**config.mk**
```make
export PLATFORM = ihp-sg13g2
export DESIGN_NAME = serial_add_ctrl
export DESIGN_NICKNAME = d
export VERILOG_FILES = /design/src/rtl/serial_add_ctrl.sv
export SDC_FILE = /design/constraint.sdc
export NUM_CORES = 1
export LEC_CHECK = 0
export BUFFER_PORTS_ARGS = -buffer_cell sg13g2_buf_2
export CAP_MARGIN = 40
export CORE_ASPECT_RATIO = 2
export CORE_UTILIZATION = 40
export DETAILED_ROUTE_END_ITERATION = 8
export GPL_ROUTABILITY_DRIVEN = 0
export MAX_ROUTING_LAYER = Metal4
export PLACE_DENSITY = 0.65
export SYNTH_ARGS = -nofsm -noshare
export SYNTH_HDL_FRONTEND = slang
export SYNTH_SLANG_ARGS = --single-unit
```
**constraint.sdc**
```tcl
create_clock -name clk -period 1.2 [get_ports clk]
set_input_delay 0.18 -clock clk [delete_from_list [all_inputs] [get_ports clk]]
set_output_delay 0.18 -clock clk [all_outputs]
set_load 0.005 [all_outputs]
```
**src/rtl/serial_add_ctrl.sv**
```systemverilog
// Bit-serial adder controller: one full_adder cell, LSB first, one bit per clock.
// Optional subtract mode via the SERIAL_ADD_SUB_EN macro (adds the `sub` input).

module full_adder (
   input  logic a,
   input  logic b,
   input  logic cin,
   output logic s,
   output logic cout
);
   assign s    = a ^ b ^ cin;
   assign cout = (a & b) | (cin & (a ^ b));
endmodule

module serial_add_ctrl #(
   parameter int WIDTH = 8
) (
   input  logic             clk,
   input  logic             rst,
   input  logic             start,
   input  logic [WIDTH-1:0] a,
   input  logic [WIDTH-1:0] b,
   input  logic             cin,
`ifdef SERIAL_ADD_SUB_EN
   input  logic             sub,
`endif
   output logic             busy,
   output logic             done,
   output logic [WIDTH-1:0] sum,
   output logic             cout
);

   localparam int CW = (WIDTH > 1) ? $clog2(WIDTH) : 1;

   typedef enum logic [1:0] {
      IDLE  = 2'd0,
      SHIFT = 2'd1,
      DONE  = 2'd2
   } state_t;

   state_t           state_r;
   logic [WIDTH-1:0] reg_a_r;
   logic [WIDTH-1:0] reg_b_r;
   logic [WIDTH-1:0] res_r;
   logic             carry_r;
   logic [CW-1:0]    cnt_r;
   logic [WIDTH-1:0] sum_r;
   logic             cout_r;

   logic             fa_s;
   logic             fa_cout;
   logic [WIDTH-1:0] res_next_s;
   logic [WIDTH-1:0] b_load_s;
   logic             c_load_s;

   full_adder u_fa (
      .a    (reg_a_r[0]),
      .b    (reg_b_r[0]),
      .cin  (carry_r),
      .s    (fa_s),
      .cout (fa_cout)
   );

   assign res_next_s = {fa_s, res_r[WIDTH-1:1]};

   // Operand B and initial carry as loaded on an accepted start
   always_comb begin
      b_load_s = b;
      c_load_s = cin;
`ifdef SERIAL_ADD_SUB_EN
      if (sub) begin
         b_load_s = ~b;
         c_load_s = 1'b1;
      end else begin
         b_load_s = b;
         c_load_s = cin;
      end
`endif
   end

   // Controller FSM and serial datapath; sum/cout change only on completion
   always_ff @(posedge clk or posedge rst) begin
      if (rst) begin
         state_r <= IDLE;
         reg_a_r <= {WIDTH{1'b0}};
         reg_b_r <= {WIDTH{1'b0}};
         res_r   <= {WIDTH{1'b0}};
         carry_r <= 1'b0;
         cnt_r   <= {CW{1'b0}};
         sum_r   <= {WIDTH{1'b0}};
         cout_r  <= 1'b0;
      end else begin
         case (state_r)
            IDLE, DONE: begin
               if (start) begin
                  reg_a_r <= a;
                  reg_b_r <= b_load_s;
                  carry_r <= c_load_s;
                  cnt_r   <= {CW{1'b0}};
                  state_r <= SHIFT;
               end else begin
                  state_r <= IDLE;
               end
            end
            SHIFT: begin
               reg_a_r <= {1'b0, reg_a_r[WIDTH-1:1]};
               reg_b_r <= {1'b0, reg_b_r[WIDTH-1:1]};
               carry_r <= fa_cout;
               res_r   <= res_next_s;
               cnt_r   <= cnt_r + CW'(1);
               // terminal count ends the operation before the counter can wrap
               if (cnt_r == CW'(WIDTH - 1)) begin
                  sum_r   <= res_next_s;
                  cout_r  <= fa_cout;
                  state_r <= DONE;
               end else begin
                  state_r <= SHIFT;
               end
            end
            default: begin
               state_r <= IDLE;
            end
         endcase
      end
   end

   assign busy = (state_r == SHIFT);
   assign done = (state_r == DONE);
   assign sum  = sum_r;
   assign cout = cout_r;

endmodule

```
==> results.cfg, run 1 <==
[die]
die-height_um = 160.5
initial_core_util_pct = 41.73
io_pins = 31
die_x_um = 97.75
rows = 32
die_area_um2 = 15690
n_tap_cell = 0
coreArea_um2 = 7548

[sta]
rsz0062_at_grt = no
finalHoldViolCount = 0
drv_fanout = 0
relSlewSlack_pct = 90.56
timing.final.crit_share_pct = 90.32
maxSlewViolCount = 0
tightest_slew_ps = 236.8
finalSetupViolCount = 0
fin_setup_tns_ps = 0
fin_skew_ps = 3.656
fmax_mhz = 922.6
finalWorstSetupSlack_ps = 116.1
min_period_ps = 1084

[drt]
vias_per_cell = 6.088
drtIter0Drc = 43
top_layer = Metal4
wl_metal2_um = 2673
drt_wl_total_um = 4785
metal4_wirelength_um = 59
wl_metal3_um = 2052
dr_total_vias = 1041
wl_per_cell_um = 27.98
drtAntennaViolNets = 0
first_pass_iters = 4
drcViolationCount = 0

[power_and_ir_drop]
ir_worst_vdd_v = 0.005704
p_leak_nw = 269.3
powerDensity_nw_per_um2 = 1271
total_power_mw = 4.509

[critical_path]
critPathSlowestCell = dfrbpq_1
path_max_fanout = 6
crit_buf_inv = 3
cp.depth = 4
critPathCaptureType = output pin
arrival_ps = 900
rr_worst_depth = 4
crit_path_cell_trace = nand2b_2, inv_4, buf_1, buf_2
cpLargestDelayFamily = buffers and inverters
startpoint_type = flop
path_class = reg -> out
cp.required_ps = 1020
slowest_delay_ps = 220
worst-r2r-setup-slack_ps = 210

[synth]
yosys.area_share.simple_pct = 5.242
ys_types = 22
yosys-top-cells-count = 39 x mux2_1, 38 x dfrbpq_1, 6 x mux2_2, 6 x nand3_1
synth_top_area_share_pct = 59.10
synth-xor-area-share_pct = 0.9217
syn_inst = 122
synth_fp_nets = 142
syn_area_per_cell_um2 = 25.82
synth_area_leaders = dfrbpq_1 59%, mux2_1 22%, mux2_2 3.8%
synth-compound-area-share_pct = 2.707
ys_seq_area_share_pct = 59.10
netlist_area_um2 = 3150
yosysWarnings = 1
synth_comb_area_leader = multiplexers
synth-seq-cells = 38
synth_most_common_cell = mux2_1
muxShareOfSynthArea_pct = 26.27
synth_top_area_cell = dfrbpq_1
synth_ff_type = dfrbpq_1

[cts]
clockBufferDepth = 2
cts_resized = 0
cts.sinks = 38
cts_tree = built
root_buffer = buf_4
cts-buffers-inserted = 9
h-tree-depth = 3
clock_latency_ps = 220
hold_buffers = 0
cts.reportedPaths.clkPinSlew_ps = 40
postCtsSetupRepairBufs = 0

[placed_design]
portBuffers = 30
dp_slack_ps = 171.8
dp_hpwl_um = 3747

[global_routing]
grtUsageTotal_pct = 6.551
first_global_vias = 1175
antenna_found_initial = 0
grt_start_max_net_pins = 9
grt_pass1_wl_um = 7696
grt_overflow_total = 0

[run_status]
status = complete, no violations

[run]
cap_viol_max_count = 0

[cells_and_area]
diodes = 0
area_growth_pct = 12.62
ff_latch_area_um2 = 1862
layout-drive-gt1-share_pct = 31.58
num-nets-final = 191
multi_input_area_um2 = 1107
fillers = 441

[worst_hold_path]
min_path_type = in -> reg
hold-path-cell-count = 3
cells in the final DEF (no fill, tap or decap):
master	synthesis	layout
a21o_1	1	1
dfrbpq_1	38	38
buf_2	1	33
a21oi_1	4	4
buf_1	0	10
buf_4	2	10
nor2_1	2	2
nor2_2	1	1
mux2_1	39	39
xnor2_1	2	2
inv_1	3	5
nand2b_2	1	1
nand2b_1	1	1
inv_4	1	1
nand3_1	6	6
o21ai_1	4	4
mux2_2	6	6
nand2_1	2	2
buf_8	3	1
or3_1	2	2
nor2b_2	1	1
nor2b_1	1	1
registers in the layout, indices dropped and copies added, names as in the netlist:
signal / count
carry_r: 1
cnt_r: 3
cout: 1
reg_a_r: 8
reg_b_r: 8
res_r: 7
state_r: 2
sum: 8
kinds of logic after synthesis:
group / after synthesis
AOI/OAI and AO/OA: 9
and+or+nand+nor: 17
buffers and inverters: 11
DFF: 38
muxes: 45
xor gates and xnor gates: 2
routing by layer:
metal	up-vias	global-route usage, %
Metal3	11	7.002
Metal1	560	-
Metal5	-	-
Metal4	0	0.1222
Metal2	470	12.40
worst paths after layout:
kind,start,to
max reg2reg,state_r[1],reg_b_r[5]
min reg2reg,reg_a_r[7],reg_a_r[7]
min in group asynchronous,rst,sum[2]
max,state_r[0],busy
max in group asynchronous,rst,reg_a_r[6]
min,a[7],reg_a_r[7]
per-stage QoR:
step,hold slack [ps],util (%),cell area (µm²),cells
after floorplan,266.4,-,3150,122
after global placement,280.9,45.12,3406,160
after detailed placement,284.3,45.12,3406,160
after CTS,118.3,47.00,3547,171
after global routing,107.9,47.00,3547,171
final,130.2,47.00,3547,171
report_power, final:
part / switching [mW] / internal [mW] / total [mW]
logic: 0.453 / 0.806 / 1.26
clock network: 0.270 / 0.279 / 0.550
registers: 0.221 / 2.48 / 2.70
total: 0.945 / 3.56 / 4.51
final cells by class:
type / count / area share, %
Inverter: 4 / 0.7673
Multi-Input combinational cell: 73 / 31.20
Clock inverter: 2 / 0.3069
Timing Repair Buffer: 45 / 11.56
Clock buffer: 9 / 3.683
Sequential cell: 38 / 52.48
worst register-to-register path: cells and delay by family (launching register included):
family	cells	stage delay, ps
buf+inv	2	360
flops	1	190
mux	1	220
simple gates	1	110
Note: power is estimated with default switching activity, not from simulation.
==> run 2: changes to the inputs <==
==> constraint.sdc (replaced) <==
create_clock -name clk -period 1.2 [get_ports clk]
set_input_delay 0.12 -clock clk [delete_from_list [all_inputs] [get_ports clk]]
set_output_delay 0.12 -clock clk [all_outputs]
set_load 0.005 [all_outputs]
==> run 2 against run 1 <==
Effect of this change: critical path depth is the same; clock power rose by 2%; clock-buffer cell count unchanged; routed wire length increased by 2.0%; sequential power is essentially flat; critical endpoint unchanged; total power is 0.22% higher; flip-flop and latch count did not move; largest power group unchanged; critical path type unchanged.
==> results.cfg, run 2 (same netlist as run 1, synthesis figures left out) <==
[cells_and_area]
fillers = 435
layout-drive-gt1-share_pct = 31.40
final_common_cell = mux2_1
diodes = 0
area_growth_pct = 13.02
num-nets-final = 192
final_cell_mix = 39 x mux2_1, 38 x dfrbpq_1, 32 x buf_2

[sta]
fin_skew_ps = 2.986
fmax_mhz = 947.7
rsz0062_at_grt = no
drv_fanout = 0
finalHoldViolCount = 0
finalSetupViolCount = 0
relSlewSlack_pct = 90.43
timing.final.crit_share_pct = 87.94
maxSlewViolCount = 0
min_period_ps = 1055
fin_setup_tns_ps = 0
tightest_slew_ps = 240.0

[cts]
cts-buffers-inserted = 9
h-tree-depth = 3
root_buffer = buf_4
cts_resized = 0
cts.reportedPaths.clkPinSlew_ps = 40
clock_latency_ps = 230
hold_buffers = 0
cts_tree = built
clockBufferDepth = 2
postCtsSetupRepairBufs = 0
cts.sinks = 38

[critical_path]
crit_path_cell_trace = nand2b_2, inv_4, buf_1, buf_2
path_max_fanout = 8
critPathSlowestCell = dfrbpq_1
cpLargestDelayFamily = buffers and inverters
critPathCaptureType = output pin
cp.required_ps = 1080
arrival_ps = 940
crit_buf_inv = 3
slowest_delay_ps = 220
startpoint_type = flop
path_class = reg -> out

[worst_hold_path]
min_path_type = in -> reg

[die]
coreArea_um2 = 7548
die-height_um = 160.5
initial_core_util_pct = 41.73
die_area_um2 = 15690
die_x_um = 97.75
rows = 32
n_tap_cell = 0
io_pins = 31

[global_routing]
first_global_vias = 1147
grtUsageTotal_pct = 6.709
grt_pass1_wl_um = 7804
grt_start_max_net_pins = 9
grt_overflow_total = 0
antenna_found_initial = 0

[drt]
metal4_wirelength_um = 69
first_pass_iters = 4
drt_wl_total_um = 4883
wl_per_cell_um = 28.39
drcViolationCount = 0
drtIter0Drc = 38
wl_metal2_um = 2848
wl_metal3_um = 1965
drtAntennaViolNets = 0
dr_total_vias = 1024
vias_per_cell = 5.953

[power_and_ir_drop]
p_seq_share_pct = 59.8
powerDensity_nw_per_um2 = 1269
p_sw_share_pct = 21.27
ir_worst_vdd_v = 0.006594
p_sw_mw = 0.9612
intPower_mw = 3.557
pwr-share-comb_pct = 27.8
p_leak_nw = 270.3
p_clk_share_pct = 12.4
total_power_mw = 4.519

[run_status]
status = complete, no violations

[placed_design]
portBuffers = 30
dp_hpwl_um = 3777

[run]
cap_viol_max_count = 0
[run 2: path summary, 6_finish.rpt]
kind / from / end / slack (ps) / cells after the start
setup / recovery: state_r[0] / busy / 140 / 4
hold / removal: b[7] / reg_b_r[7] / 70 / 3
setup reg to reg: state_r[0] / carry_r / 230 / 5
hold reg to reg: cnt_r[1] / cnt_r[1] / 300 / 1
max in group asynchronous: rst / reg_a_r[1] / 630 / 3
min in group asynchronous: rst / res_r[7] / 270 / 2
[run 2: area by class of cell]
type	instances	area (µm²)	area share (%)
Multi-Input combinational cell	73	1107	31.09
Inverter	4	27.22	0.7645
Sequential cell	38	1862	52.29
Timing Repair Buffer	46	422.8	11.88
Clock buffer	9	130.6	3.670
Clock inverter	2	10.89	0.3058
[run 2: routing by layer]
metal / up-vias / global-route usage [%] / share of wire [%]
Metal5: - / - / 0
Metal4: 0 / 0 / 1.4
Metal3: 13 / 6.599 / 40
Metal2: 454 / 13.56 / 58
Metal1: 557 / - / -
[run 2: metrics by stage]
step                      util (%)  instance area (µm²)  setup WS, ps  cells  hold WS, ps
after global routing         47.16                 3560         57.83    172        62.68
after global placement       45.29                 3418         272.9    161        280.3
after CTS                    47.16                 3560         126.6    172        63.84
after detailed placement     45.29                 3418         235.2    161        293.9
after floorplan                  -                 3150         211.3    122        230.3
final                        47.16                 3560         144.8    172        69.22
[run 2: tightest hold or removal path: cells and delay by family]
family                 cells  cell delay (ps)
AOI/OAI and AO/OA          1               50
buffers and inverters      2               90
[run 2: power groups by stage]
stage	Sequential (mW)	Clock, mW	Combinational (mW)
floorplan	2.66	0	1.06
global placement	2.70	0	1.22
detailed placement	2.73	0	1.26
CTS	2.71	0.570	1.28
global route	2.75	0.625	1.38
finish	2.70	0.559	1.26
